## src/rtl/sram_pixel_arbiter.sv

```systemverilog
// Arbiter and access sequencer sharing one async 16-bit SRAM between a display
// read port and a capture write port; reads win unless the write has starved.
module sram_pixel_arbiter #(
   parameter int ADDR_W   = 20,
   parameter int DATA_W   = 16,
   parameter int MAX_WAIT = 4,
   parameter int WAIT_W   = 3
) (
   input  logic              clk,
   input  logic              reset,
   input  logic              rd_req,
   input  logic [ADDR_W-1:0] rd_addr,
   output logic              rd_grant,
   output logic [DATA_W-1:0] rd_data,
   output logic              rd_valid,
   input  logic              wr_req,
   input  logic [ADDR_W-1:0] wr_addr,
   input  logic [DATA_W-1:0] wr_data,
   input  logic [1:0]        wr_be,
   output logic              wr_grant,
   output logic              busy,
   output logic [ADDR_W-1:0] sram_addr,
   output logic [DATA_W-1:0] sram_dq_out,
   output logic              sram_dq_oe,
   input  logic [DATA_W-1:0] sram_dq_in,
   output logic              sram_ce_n,
   output logic              sram_oe_n,
   output logic              sram_we_n,
   output logic              sram_ub_n,
   output logic              sram_lb_n
);

   typedef enum logic [2:0] {
      IDLE, RD_ADDR, RD_CAP, WR_SET, WR_PULSE, WR_HOLD
   } state_t;

   localparam logic [WAIT_W-1:0] WAIT_LIMIT = WAIT_W'(MAX_WAIT);
   localparam logic [WAIT_W-1:0] WAIT_SAT   = '1;

   state_t            state;
   logic [WAIT_W-1:0] wait_cnt;
   logic              arb_en;
   logic              write_due;
   logic              pick_rd;
   logic              pick_wr;

   // Arbitration resolves on the edge that enters an IDLE cycle, so the
   // registered grant is visible during that IDLE cycle; while a grant is
   // pending the IDLE cycle must not arbitrate again.
   always_comb begin
      arb_en    = ((state == IDLE) && !rd_grant && !wr_grant) ||
                  (state == RD_CAP) || (state == WR_HOLD);
      write_due = (wait_cnt >= WAIT_LIMIT);
      pick_wr   = arb_en && wr_req && (!rd_req || write_due);
      pick_rd   = arb_en && rd_req && !pick_wr;
   end

   always_ff @(posedge clk) begin
      if (reset) begin
         state       <= IDLE;
         wait_cnt    <= '0;
         rd_grant    <= 1'b0;
         wr_grant    <= 1'b0;
         rd_valid    <= 1'b0;
         rd_data     <= '0;
         busy        <= 1'b0;
         sram_addr   <= '0;
         sram_dq_out <= '0;
         sram_dq_oe  <= 1'b0;
         sram_ce_n   <= 1'b1;
         sram_oe_n   <= 1'b1;
         sram_we_n   <= 1'b1;
         sram_ub_n   <= 1'b1;
         sram_lb_n   <= 1'b1;
      end else begin
         rd_grant <= pick_rd;
         wr_grant <= pick_wr;
         rd_valid <= 1'b0;
         if (pick_wr)
            wait_cnt <= '0;
         else if (pick_rd && wr_req && (wait_cnt != WAIT_SAT))
            wait_cnt <= wait_cnt + 1'b1;

         case (state)
            IDLE: begin
               if (rd_grant) begin
                  state      <= RD_ADDR;
                  busy       <= 1'b1;
                  sram_addr  <= rd_addr;
                  sram_ce_n  <= 1'b0;
                  sram_oe_n  <= 1'b0;
                  sram_ub_n  <= 1'b0;
                  sram_lb_n  <= 1'b0;
                  sram_dq_oe <= 1'b0;
               end else if (wr_grant) begin
                  state       <= WR_SET;
                  busy        <= 1'b1;
                  sram_addr   <= wr_addr;
                  sram_dq_out <= wr_data;
                  sram_ub_n   <= ~wr_be[1];
                  sram_lb_n   <= ~wr_be[0];
                  sram_ce_n   <= 1'b0;
                  sram_oe_n   <= 1'b1;
                  sram_we_n   <= 1'b1;
                  sram_dq_oe  <= 1'b1;
               end
            end
            RD_ADDR: state <= RD_CAP;
            RD_CAP: begin
               state     <= IDLE;
               busy      <= 1'b0;
               rd_data   <= sram_dq_in;
               rd_valid  <= 1'b1;
               sram_ce_n <= 1'b1;
               sram_oe_n <= 1'b1;
               sram_ub_n <= 1'b1;
               sram_lb_n <= 1'b1;
            end
            WR_SET: begin
               state     <= WR_PULSE;
               sram_we_n <= 1'b0;
            end
            WR_PULSE: begin
               state     <= WR_HOLD;
               sram_we_n <= 1'b1;
            end
            WR_HOLD: begin
               // Dropping dq_oe with ce_n guarantees a dead bus cycle before any read
               state      <= IDLE;
               busy       <= 1'b0;
               sram_dq_oe <= 1'b0;
               sram_ce_n  <= 1'b1;
               sram_ub_n  <= 1'b1;
               sram_lb_n  <= 1'b1;
            end
            default: state <= IDLE;
         endcase
      end
   end

endmodule
```

## config.mk

```make
export PLATFORM = ihp-sg13g2
export DESIGN_NAME = sram_pixel_arbiter
export DESIGN_NICKNAME = d
export VERILOG_FILES = /design/src/rtl/sram_pixel_arbiter.sv
export SDC_FILE = /design/constraint.sdc
export NUM_CORES = 1
export LEC_CHECK = 0
export BUFFER_PORTS_ARGS = -buffer_cell sg13g2_buf_4
export CAP_MARGIN = 20
export CORE_ASPECT_RATIO = 0.5
export CORE_MARGIN = 20
export CORE_UTILIZATION = 54
export CTS_BUF_LIST = sg13g2_buf_16
export CTS_CLUSTER_DIAMETER = 200
export DETAILED_ROUTE_END_ITERATION = 10
export HOLD_SLACK_MARGIN = 0.06
export PLACE_DENSITY = 0.89
export SLEW_MARGIN = 0
export SYNTH_ARGS = -nofsm -noshare
export SYNTH_HDL_FRONTEND = slang
export SYNTH_SLANG_ARGS = --single-unit
```

## constraint.sdc

```tcl
create_clock -name clk -period 2 [get_ports clk]
set_clock_uncertainty 0.05 [all_clocks]
set_input_delay 0.2 -clock clk [delete_from_list [all_inputs] [get_ports clk]]
set_output_delay 0.2 -clock clk [all_outputs]
set_load 0.02 [all_outputs]
```

[Yosys cells after proc, flatten, opt, wreduce, memory -nomap -nowiden]
Index checks and enable logic that the tools add are counted.
Storage, ports and cells
  logic and storage cells: 81
  register bits after elaboration: 68
  bits in latches: 0
  bits in writable memories: 0
  ROM bits: 0
  memories: 0
Operators by class
  shift operators: 0
  $add $sub $neg: 1
  divide/modulo/power cells: 0
  multiply operators: 0
  eq/ne operators: 9
  multiplexer cells: 23
  $lt $le $gt $ge: 1
  bitwise logic cells: 3
  reductions and logical operators: 29
Operators with widths (number)
  20-bit 2-to-1 mux: 2
  1-bit one-hot mux with 2 select lines: 6
  3-bit one-hot mux with 4 select lines: 1
  1-bit 2-to-1 mux: 11
  1-bit logical AND: 8
  2-bit AND reduction: 4
  2-bit nonzero test: 4
  3-bit by 2-bit == test with 1-bit output (second input constant): 2
  3-bit == test (second input constant): 2
  3-bit 2-to-1 mux: 2
  3-bit inequality test (second input constant): 2
  3-bit AND reduction: 2
  1-bit logical NOT: 4
  2-bit inequality test (second input constant): 2
  2-bit OR reduction: 2
  3-bit by 1-bit adder with 3-bit output (second input constant): 1
  3-bit by 1-bit == test with 1-bit output (second input constant): 1
  3-bit >= comparator (second input constant): 1
  3-bit logical NOT: 1
  1-bit logical OR: 3
  1-bit inverter: 3
  1-bit one-hot mux with 3 select lines: 1
  3-bit nonzero test: 1

[Longest topological paths before layout]
Gate-level depths: netlist of the first run.
  depth in word-level cells: 11
  gate-level depth with buffers: 8
  mapped depth without buffers: 5

[Least setup slack after synthesis of the first run]
No wires, ideal clock.
  path type: register -> register
  from: reg rd_grant
  to: reg wait_cnt[0]
  cell stages (with the launch flop): 7
  setup slack: 0.960 ns
  arrival: 0.865 ns
  library setup time: 0.125 ns
  period minus slack after synthesis: 1.040 ns
  buffers on the path: 1
  data required time: 1.825 ns
  path through: dfrbpq_1 -> buf_8 -> nor2_1 -> o21ai_1 -> a21oi_2 -> mux2_2 -> nor2_1
Between the ends
  cells in the longest elaborated chain, start to end: 11
  elaborated cells between the ends (all ways): 13
  classes of those cells: reduce/logical: 13
Ends and longest elaborated chain
  start: declaration: RTL line 13  | output logic rd_grant,
  start signal: assignment: RTL line 76  | rd_grant <= pick_rd;
  1-bit logical NOT *: RTL line 51  | arb_en = ((state == IDLE) && !rd_grant && !wr_grant) ||
  1-bit logical AND * (2 in series): RTL line 51
  1-bit logical OR *: RTL line 51
  1-bit logical OR *: RTL line 52  | (state == RD_CAP) || (state == WR_HOLD);
  1-bit logical AND (2 in series): RTL line 54  | pick_wr = arb_en && wr_req && (!rd_req || write_due);
  1-bit logical NOT: RTL line 55  | pick_rd = arb_en && rd_req && !pick_wr;
  1-bit logical AND: RTL line 55
  1-bit logical AND (2 in series): RTL line 81  | else if (pick_rd && wr_req && (wait_cnt != WAIT_SAT))
  end signal: assignment: RTL line 82  | wait_cnt <= wait_cnt + 1'b1;
  end: declaration: RTL line 41  | logic [WAIT_W-1:0] wait_cnt;
Mark *: on every way between the ends. The rest lies on a longest branch, timed or not.
A chain may end at the register's enable or synchronous reset.

[Worst setup path in the final report of the first run]
  from: reg rd_grant
  to: reg sram_addr[0]
Between the ends
  cells in the longest elaborated chain, start to end: 2
  elaborated cells between the ends (all ways): 3
  classes of those cells: mux: 1; reduce/logical: 2
Ends and longest elaborated chain
  2-bit nonzero test (no line)
  2-bit AND reduction (no line)
  end signal: assignment: RTL line 89  | sram_addr <= rd_addr;
  end signal: assignment: RTL line 98  | sram_addr <= wr_addr;
  end: declaration: RTL line 22  | output logic [ADDR_W-1:0] sram_addr,
Several ways; a longest one is shown, not always the timed one.

==> results of run 1 <==
-- report_power, final --
group | switching [µW] | internal (µW) | total [µW]
clock network | 483 | 1240 | 1730
logic | 233 | 214 | 447
registers | 33.1 | 1930 | 1960
total | 749 | 3390 | 4140
-- cells in the mapped netlist, types with 2 or more instances --
cell,instances
nand3_1,2
nor2b_1,25
nand2b_1,2
a21oi_1,45
a22oi_1,17
nor2_1,13
nor3_1,3
buf_8,6
nand2_1,26
nor4_1,2
o21ai_1,9
nand4_1,3
buf_1,7
dfrbpq_1,68
inv_1,24
buf_16,5
buf_4,3
a21oi_2,19
nor2_2,36
nand2_2,14
buf_2,2
a21o_1,2
-- registers in the layout, indices dropped and copies added, names as in the netlist, 3 cells and up --
name,flops
wait_cnt,3
state,3
rd_data,16
sram_dq_out,16
sram_addr,20
-- final cells by class --
cell class	count	area, µm²
Inverter	24	131
Tie cell	68	494
Clock buffer	17	771
Clock inverter	12	65.3
Multi-Input combinational cell	225	2240
Fill cell	367	1580
Sequential cell	68	3330
Timing Repair Buffer	170	2240
-- cells by family (layout without fill, tap and decap cells) --
logic type,count (synthesis),after routing
muxes,1,1
other,1,68
and+or+nand+nor,131,131
AOI/OAI and AO/OA,93,93
buffers and inverters,47,223
DFF,68,68
-- layer usage --
| metal | part of all wire [%] | up-vias | track usage [%] | routed length, µm |
|---|---|---|---|---|
| Metal1 | - | 1595 | - | - |
| Metal2 | 60 | 1298 | 24.1 | 8550 |
| Metal3 | 39 | 51 | 12.1 | 5490 |
| Metal4 | 1.4 | 0 | 0 | 194 |
| Metal5 | 0 | - | 0 | 0 |
-- metrics by stage --
stage | cell area (µm²) | power, µW | hold WS (ns) | setup slack [ns]
after global placement | 8440 | 2400 | 0.240 | 0.687
final | 9280 | 4140 | 0.108 | 0.608
after detailed placement | 8440 | 2420 | 0.246 | 0.626
after floorplan | 6680 | 2250 | 0.223 | 0.960
after CTS | 9280 | 4160 | 0.0955 | 0.614
after global routing | 9280 | 4250 | 0.101 | 0.510
-- critical path, stage by stage, from the launching register on --
cell and delay [ns]:
dfrbpq_1 0.23, buf_2 0.15, buf_1 0.17, buf_1 0.18, buf_1 0.18, nor2b_1 0.07, a21oi_1 0.09, nor2_2 0.05
a21oi_2 0.07, nor2_2 0.03
-- worst paths after layout --
path | cells past startpoint | end | slack (ns) | start
min reg2reg | 2 | sram_dq_out[11] | 0.25 | sram_dq_out[11]
max | 9 | sram_addr[0] | 0.61 | rd_grant
min | 3 | sram_dq_out[6] | 0.11 | wr_data[6]
max reg2reg | 9 | sram_addr[0] | 0.61 | rd_grant
==> summary.txt, run 1 <==
Status
  – Status: complete, but fails checks
  – Failing checks: fanout limit

Worst setup path
  – Critical path type: reg -> reg
  – Startpoint types: register
  – Worst Path Required: 2.03 ns
  – CP max FO: 8
  – Crit path capture type: register
  – Critical Path AT: approximately 1.4 ns

Clock tree
  – Clock slew at reported path FFs: 0.02 ns
  – Clock Tree Root: buf_16
  – CTS max path bufs: 2
  – Setup Buffers After CTS: 0
  – Worst-Skew Late Latency: 0.21 ns
  – Hold Buf Count CTS: 0
  – Number of CTS-inserted buffers: 17
  – # clock sinks: 68
  – H-Tree Depth: 4
  – CTS tree: done
  – Post-CTS Resized: 0

Place
  – Gpl congestion: 0.535
  – IO buf count: 139
  – Inst Count DP: 555
  – Post-DP HPWL: 11100 µm

Global route
  – Initial antenna violation count: 0
  – Remaining Overflow, GRT: 0
  – Largest net degree at the start of global routing: 17
  – First-pass GRT wire length: roughly 22000 µm
  – Vias in the first global route: 3096
  – Total track usage: 8.70%

Detailed routing
  – Via density: 5.04
  – Routed len/inst: 24.4 µm
  – DR DRC count: 0
  – Drt initial violations: 189
  – Drt total wl: 14200 µm
  – Post-route antenna net violation count: 0
  – Vias post-DR: 2944
  – DRT Pass-1 Iters: 4

Cells and area
  – Share of post-route cells with drive strength above 1: around two fifths
  – Non-filler cells, final: a little under 600
  – Fin util: 85.5%
  – Layout area overhead: 49.8%
  – Nets@finish: 652
  – Ant diodes: 0
  – Commonest non-fill, non-tap cells in the layout: buf_4 (139), dfrbpq_1 (68), tiehi (68)
  – Commonest non-fill, non-tap cell in the layout: buf_4

Timing
  – FMAX: 718 MHz
  – Slew Viols, Final: 0
  – Setup violations, final: 0
  – Min Tclk post-route: about 1.4 ns
  – Final hold vios: 0
  – Max-fanout violation count: 1
  – Slew @ Worst Pin: 0.236 ns
  – Relative slew slack: 90.6%
  – Final worst path period share: 69.6%
  – RSZ-0062 raised after global routing: no
  – Setup TNS: 0 ns

Yosys
  – Xor/xnor cell area share of the yosys netlist: 0%
  – Compound-Gate Fraction of Synth Area: 16.0%
  – Main combinational cell family by area after synthesis: simple AND/OR/NAND/NOR gates
  – Post-synthesis mux area share: less than 1%
  – Sequential share of the synthesized area: between 50% and 60%
  – Share of the synthesized area in the top cell type: 53.8%
  – Syn Std Cell Area: 6190 µm²
  – Top area cells in the synthesized netlist: dfrbpq_1 (54%), a21oi_1 (6.6%), nor2_2 (6.3%)
  – Post-synthesis simple-gate area fraction: ~20%
  – Cell count after synthesis: ~340
  – Average size of a mapped cell: 18.2 µm²
  – Post-synth top flop: dfrbpq_1
  – Largest area contributor in the netlist: dfrbpq_1
  – Yosys warns: 1
  – Post-synth cell types: 30
  – Seq cells post-synth: just under 70

Floorplan
  – Die width: 191 µm
  – Row count: 19
  – Die Y: 116 µm
  – CORE AREA: 10900 µm²
  – # IOs: 140
  – Die area: 22200 µm²
  – N_taps: 0
  – Initial Util: between 50% and 60%

Worst hold path
  – Worst Hold Class: in -> reg

Flow run
  – Max Cap Viol: 0

Pwr
  – Peak supply drop: 5760 µV
  – PD cells: 446 nW/µm²
  – P_leak: 0.193 µW
No activity file was read; power rests on OpenSTA's default activity.
==> run 2, diff against run 1 <==
--- a/config.mk
+++ b/config.mk
@@ -9,12 +9,12 @@
 export CAP_MARGIN = 20
 export CORE_ASPECT_RATIO = 0.5
 export CORE_MARGIN = 20
-export CORE_UTILIZATION = 54
+export CORE_UTILIZATION = 46
 export CTS_BUF_LIST = sg13g2_buf_16
 export CTS_CLUSTER_DIAMETER = 200
 export DETAILED_ROUTE_END_ITERATION = 10
 export HOLD_SLACK_MARGIN = 0.06
-export PLACE_DENSITY = 0.89
+export PLACE_DENSITY = 0.8
 export SLEW_MARGIN = 0
 export SYNTH_ARGS = -nofsm -noshare
 export SYNTH_HDL_FRONTEND = slang
==> constraint.sdc (replaced) <==
create_clock -name clk -period 1.1 [get_ports clk]
set_clock_uncertainty 0.05 [all_clocks]
set_input_delay 0.11 -clock clk [delete_from_list [all_inputs] [get_ports clk]]
set_output_delay 0.11 -clock clk [all_outputs]
set_load 0.02 [all_outputs]
==> summary.txt, run 2 (synthesized netlist as in run 1, its figures left out) <==
Clock tree
  – CTS max path bufs: 2
  – Clock slew at reported path FFs: around 0.020 ns
  – Number of CTS-inserted buffers: 17
  – # clock sinks: 68
  – H-Tree Depth: 4
  – CTS tree: done
  – Clock Tree Root: buf_16
  – Worst-Skew Late Latency: 0.21 ns

Floorplan
  – # IOs: 140
  – N_taps: 0
  – CORE AREA: around 12000 µm²
  – Initial Util: 50.1%
  – Row count: 20
  – Die Y: 122 µm
  – Die area: between 20000 and 25000 µm²
  – Die width: 204 µm

Timing
  – Setup violations, final: 1
  – Fin worst setup slack: -0.00696 ns
  – Final hold vios: 0
  – RSZ-0062 raised after global routing: yes
  – Relative slew slack: 90.6%
  – Max-fanout violation count: 1
  – Min Tclk post-route: 1.11 ns
  – Slew @ Worst Pin: 0.236 ns
  – Setup TNS: -0.00696 ns
  – Slew Viols, Final: 0
  – Final worst path period share: 101%
  – FMAX: 903 MHz

Cells and area
  – Area of the multi-input gates: 2250 µm²
  – Max reg flops: 20
  – Commonest non-fill, non-tap cell in the layout: buf_4
  – Non-filler cells, final: 640
  – Largest register by flop count: sram_addr
  – Final Cell Area: 10200 µm²
  – Layout area overhead: 64.1%
  – Register area: 3340 µm²
  – Share of post-route cells with drive strength above 1: between 40% and 50%
  – # fillers: 426
  – Ant diodes: 0
  – Nets@finish: 708
  – Commonest non-fill, non-tap cells in the layout: buf_4 (146), tiehi (68), dfrbpq_1 (65)
  – Biggest regs: sram_addr: 20 flops, rd_data: 16 flops, sram_dq_out: 16 flops

Worst hold path
  – Worst Hold Launch: reset
  – WHS Endpoint: rd_valid
  – Worst Hold Class: in -> reg
  – Hold path depth: 3

Pwr
  – Peak supply drop: 9040 µV
  – Logic pwr share: about an eighth
  – Clock network power share: between 40% and 50%
  – Switching Share: 18.8%
  – P_leak: 0.252 µW
  – Internal: 6280 µW
  – Sequential Power Share: between 40% and 50%
  – Switching pwr: 1450 µW
  – PD cells: ~760 nW/µm²

Worst setup path
  – Critical path type: reg -> reg
  – R2R depth: 6
  – CP max FO: 6
  – R2r setup slk: -0.007 ns
  – Crit path capture type: register
  – Startpoint types: register
  – R2R Path Start: state[0]
  – Reg2reg end: wait_cnt[0]
  – Worst Path Required: between 1 and 1.5 ns
  – Critical Path AT: 1.14 ns

Detailed routing
  – DRT Pass-1 Iters: 4
  – Routed len/inst: 25.1 µm
  – Drt total wl: 16100 µm
  – Via density: ~5
  – Vias post-DR: approximately 3200
  – Post-route antenna net violation count: 0
  – Drt initial violations: 138
  – DR DRC count: 0

Global route
  – Initial antenna violation count: 0
  – Vias in the first global route: 3274
  – Total track usage: 8.29%
  – First-pass GRT wire length: 23100 µm
  – Remaining Overflow, GRT: 0
  – Largest net degree at the start of global routing: 17

Place
  – IO buf count: 139
  – Gpl congestion: 0.540
  – Inst Count DP: 569
  – Post-DP HPWL: 11100 µm
  – Area of placed instances: 8650 µm²

Status
  – Failing checks: fanout limit, setup timing
  – Status: complete, but fails checks

Flow run
  – Max Cap Viol: 0
run 2: layout make-up:
class,instances,share of cell area [%]
repair buffers,226,30.7
clock buffers,17,7.58
tie cells,68,4.85
clock inverters,12,0.642
flip-flops and latches,68,32.8
inverters,24,1.28
multi-input cells,225,22.2
run 2: critical path, stage by stage, from the launching register on:
cell and delay, ns:
dfrbpq_2 0.19, buf_8 0.08, nor2_2 0.10, o21ai_1 0.12, a21oi_2 0.18, mux2_2 0.22
nor2_2 0.04
run 2: stage by stage:
stage | power (µW) | hold slack [ns] | utilization (%) | setup slack, ns
CTS | 7680 | 0.104 | 81.1 | 0.00658
finish | 7730 | 0.123 | 82.2 | -0.00696
global placement | 4420 | 0.224 | 69.9 | 0.0480
floorplan | 4090 | 0.144 | - | 0.0599
global route | 7940 | 0.109 | 82.2 | -0.0844
detailed placement | 4440 | 0.227 | 69.9 | -0.00542
run 2: layer usage:
metal / global-route usage, % / wire (µm) / vias up / share of wire, %
Metal1: - / - / 1704 / -
Metal2: 23.3 / 9280 / 1447 / 58
Metal3: 11.5 / 6130 / 82 / 38
Metal4: 0.131 / 652 / 0 / 4.1
Metal5: 0 / 0 / - / 0
run 2: power by group through the flow:
stage                     Sequential, µW  Combinational, µW  Clock (µW)
after floorplan                     3650                440           0
after global placement              3580                836           0
after detailed placement            3590                851           0
after CTS                           3560                936        3180
after global routing                3580               1050        3320
final                               3570                977        3190
run 2: how the worst max path moves through the flow:
| stage | startpoint | slack [ns] | endpoint |
|---|---|---|---|
| 3_5_place_dp | state[1] | -0.005 | sram_ub_n |
| 3_3_place_gp | state[1] | 0.05 | sram_lb_n |
| 2_1_floorplan | rd_grant | 0.06 | wait_cnt[0] |
| 6_report | state[0] | -0.007 | wait_cnt[0] |
| 4_1_cts | state[0] | 0.007 | wait_cnt[0] |
| 5_1_grt | state[0] | -0.08 | wait_cnt[0] |
run 2: timing repair:
action / 4_1_cts / 5_1_grt
endpoints found under the hold margin: 33 / 0
gates resized for setup: 1 / 16
endpoints found under the setup margin: 3 / 49
pin swaps: 1 / 8
hold buffers: 34 / 0
setup buffers: 0 / 8
==> run 3, diff against run 2 <==
--- a/config.mk
+++ b/config.mk
@@ -8,7 +8,7 @@
 export BUFFER_PORTS_ARGS = -buffer_cell sg13g2_buf_4
 export CAP_MARGIN = 20
 export CORE_ASPECT_RATIO = 0.5
-export CORE_MARGIN = 20
+export CORE_MARGIN = 22
 export CORE_UTILIZATION = 46
 export CTS_BUF_LIST = sg13g2_buf_16
 export CTS_CLUSTER_DIAMETER = 200
==> constraint.sdc (replaced) <==
create_clock -name clk -period 1.1 [get_ports clk]
set_clock_uncertainty 0.05 [all_clocks]
set_input_delay 0.11 -clock clk [delete_from_list [all_inputs] [get_ports clk]]
set_output_delay 0.11 -clock clk [all_outputs]
set_load 0.01 [all_outputs]
==> summary.txt, run 3 (synthesized netlist as in run 1, its figures left out) <==
Status
  – Status: complete, but fails checks
  – Failing checks: fanout limit

Pwr
  – Sequential Power Share: a little under half
  – Clock network power share: approximately 41%
  – Internal: 6290 µW
  – P_leak: roughly 0.29 µW
  – Tot Pwr: 7700 µW
  – Switching pwr: 1410 µW
  – Switching Share: a little under a fifth
  – Peak supply drop: 15200 µV
  – PD cells: 753 nW/µm²
  – Logic pwr share: about an eighth

Cells and area
  – Nets@finish: between 700 and 800
  – # fillers: 474
  – Share of post-route cells with drive strength above 1: about two fifths
  – Max reg flops: 20
  – Ant diodes: 0
  – Largest register by flop count: sram_addr
  – Commonest non-fill, non-tap cells in the layout: buf_4 (142), tiehi (68), dfrbpq_1 (66)
  – Area of the multi-input gates: between 2000 and 2500 µm²
  – Biggest regs: sram_addr: 20 flops, rd_data: 16 flops, sram_dq_out: 16 flops
  – Register area: 3330 µm²
  – Fin util: 78.6%
  – Layout area overhead: 65.0%
  – Non-filler cells, final: around 650
  – Commonest non-fill, non-tap cell in the layout: buf_4

Flow run
  – Max Cap Viol: 0

Detailed routing
  – DR DRC count: 0
  – Drt total wl: 16200 µm
  – DRT Pass-1 Iters: 4
  – Metal3 wire length: 5910 µm
  – Via density: 4.97
  – Drt initial violations: 121
  – Metal4 wire len: 690 µm
  – Vias post-DR: approximately 3200
  – DRT Metal2 WL: roughly 9600 µm
  – Post-route antenna net violation count: 0
  – Routed len/inst: between 20 and 30 µm

Timing
  – Setup TNS: 0 ns
  – Min Tclk post-route: about 1.1 ns
  – Slew Viols, Final: 0
  – Final hold slack: ~0.12 ns
  – Final hold vios: 0
  – Relative slew slack: 90.7%
  – Final worst path period share: 99.6%
  – Max-fanout violation count: 1
  – Setup violations, final: 0
  – RSZ-0062 raised after global routing: yes
  – FMAX: 913 MHz
  – Slew @ Worst Pin: 0.233 ns

Floorplan
  – Die width: 208 µm
  – Initial Util: 47.7%
  – N_taps: 0
  – Die area: 26200 µm²
  – # IOs: 140
  – Row count: 21
  – CORE AREA: 13000 µm²
  – Die Y: between 100 and 150 µm

Global route
  – Vias in the first global route: 3354
  – Total track usage: 8.32%
  – Largest net degree at the start of global routing: 17
  – First-pass GRT wire length: 24100 µm
  – Initial antenna violation count: 0
  – Remaining Overflow, GRT: 0

Clock tree
  – CTS max path bufs: 2
  – Worst-Skew Late Latency: 0.21 ns
  – CTS tree: done
  – Clock Tree Root: buf_16
  – H-Tree Depth: 4
  – # clock sinks: 68
  – Number of CTS-inserted buffers: 17
  – Clock slew at reported path FFs: 0.03 ns

Worst setup path
  – R2R depth: 5
  – Crit path capture type: register
  – Critical Path AT: approximately 1.1 ns
  – Worst Path Required: 1.14 ns
  – Startpoint types: register
  – CP max FO: 6
  – Critical path type: reg -> reg
  – R2R Path Start: rd_grant
  – R2r setup slk: 0.005 ns
  – Reg2reg end: wait_cnt[0]

Place
  – Inst Count DP: 573
  – Gpl congestion: 0.526
  – IO buf count: 139
  – Post-DP HPWL: 11300 µm

Worst hold path
  – Worst Hold Class: in -> reg
  – Hold path depth: 5
  – Worst Hold Launch: rd_addr[8]
  – WHS Endpoint: sram_addr[8]
run 3: changes by cell type in the layout (fill, tap and decap cells not counted), sizes merged:
cell / change
buf: +6
dlygate4sd3: +1
run 3: power by group through the flow:
stage	sequential, µW	combinational [µW]	clock, µW
floorplan	3600	441	0
global placement	3590	799	0
detailed placement	3590	814	0
CTS	3570	904	3190
global route	3580	1020	3310
finish	3570	943	3180
run 3: worst max-delay path by stage:
| stage | startpoint | slack, ns | depth (start not counted) | to |
|---|---|---|---|---|
| after floorplan | state[0] | 0.08 | 6 | wait_cnt[0] |
| after global placement | wr_grant | 0.002 | 5 | sram_dq_out[8] |
| after global routing | rd_grant | -0.04 | 6 | wr_grant |
| after CTS | state[2] | 0.02 | 5 | wait_cnt[0] |
| final | rd_grant | 0.005 | 5 | wait_cnt[0] |
| after detailed placement | wr_grant | -0.02 | 5 | sram_dq_out[1] |
run 3: worst max-delay path, stage by stage, from the launching register on:
cell      delay, ns
dfrbpq_1       0.22
nor2_1         0.13
o21ai_1        0.15
a21oi_2        0.16
mux2_2         0.21
nor2_1         0.05
run 3: metrics by stage:
stage                     setup WS [ns]  instance area (µm²)
after global placement          0.00235                 8690
final                           0.00474                10200
after global routing            -0.0395                10200
after floorplan                  0.0774                 6680
after CTS                        0.0220                10100
after detailed placement        -0.0191                 8690
run 3: cell type report:
| cell class | instances | share of cell area (%) |
|---|---|---|
| Sequential cell | 68 | 32.6 |
| Timing Repair Buffer | 233 | 30.9 |
| Multi-Input combinational cell | 225 | 22.1 |
| Clock buffer | 17 | 7.55 |
| Tie cell | 68 | 4.83 |
| Inverter | 24 | 1.28 |
| Clock inverter | 12 | 0.639 |
run 3: timing repair:
action | in CTS | in global routing
endpoints found under the setup margin | 1 | 33
setup buffers | 0 | 10
hold buffers | 35 | 0
gates resized for setup | 1 | 13
cloned | 0 | 0
pin swaps | 0 | 5
hold endpoints to repair | 34 | 0
run 3: layer usage:
metal	share of wire, %	track usage (%)
Metal3	36	11.0
Metal2	59	23.3
Metal5	0	0
Metal4	4.2	0.481
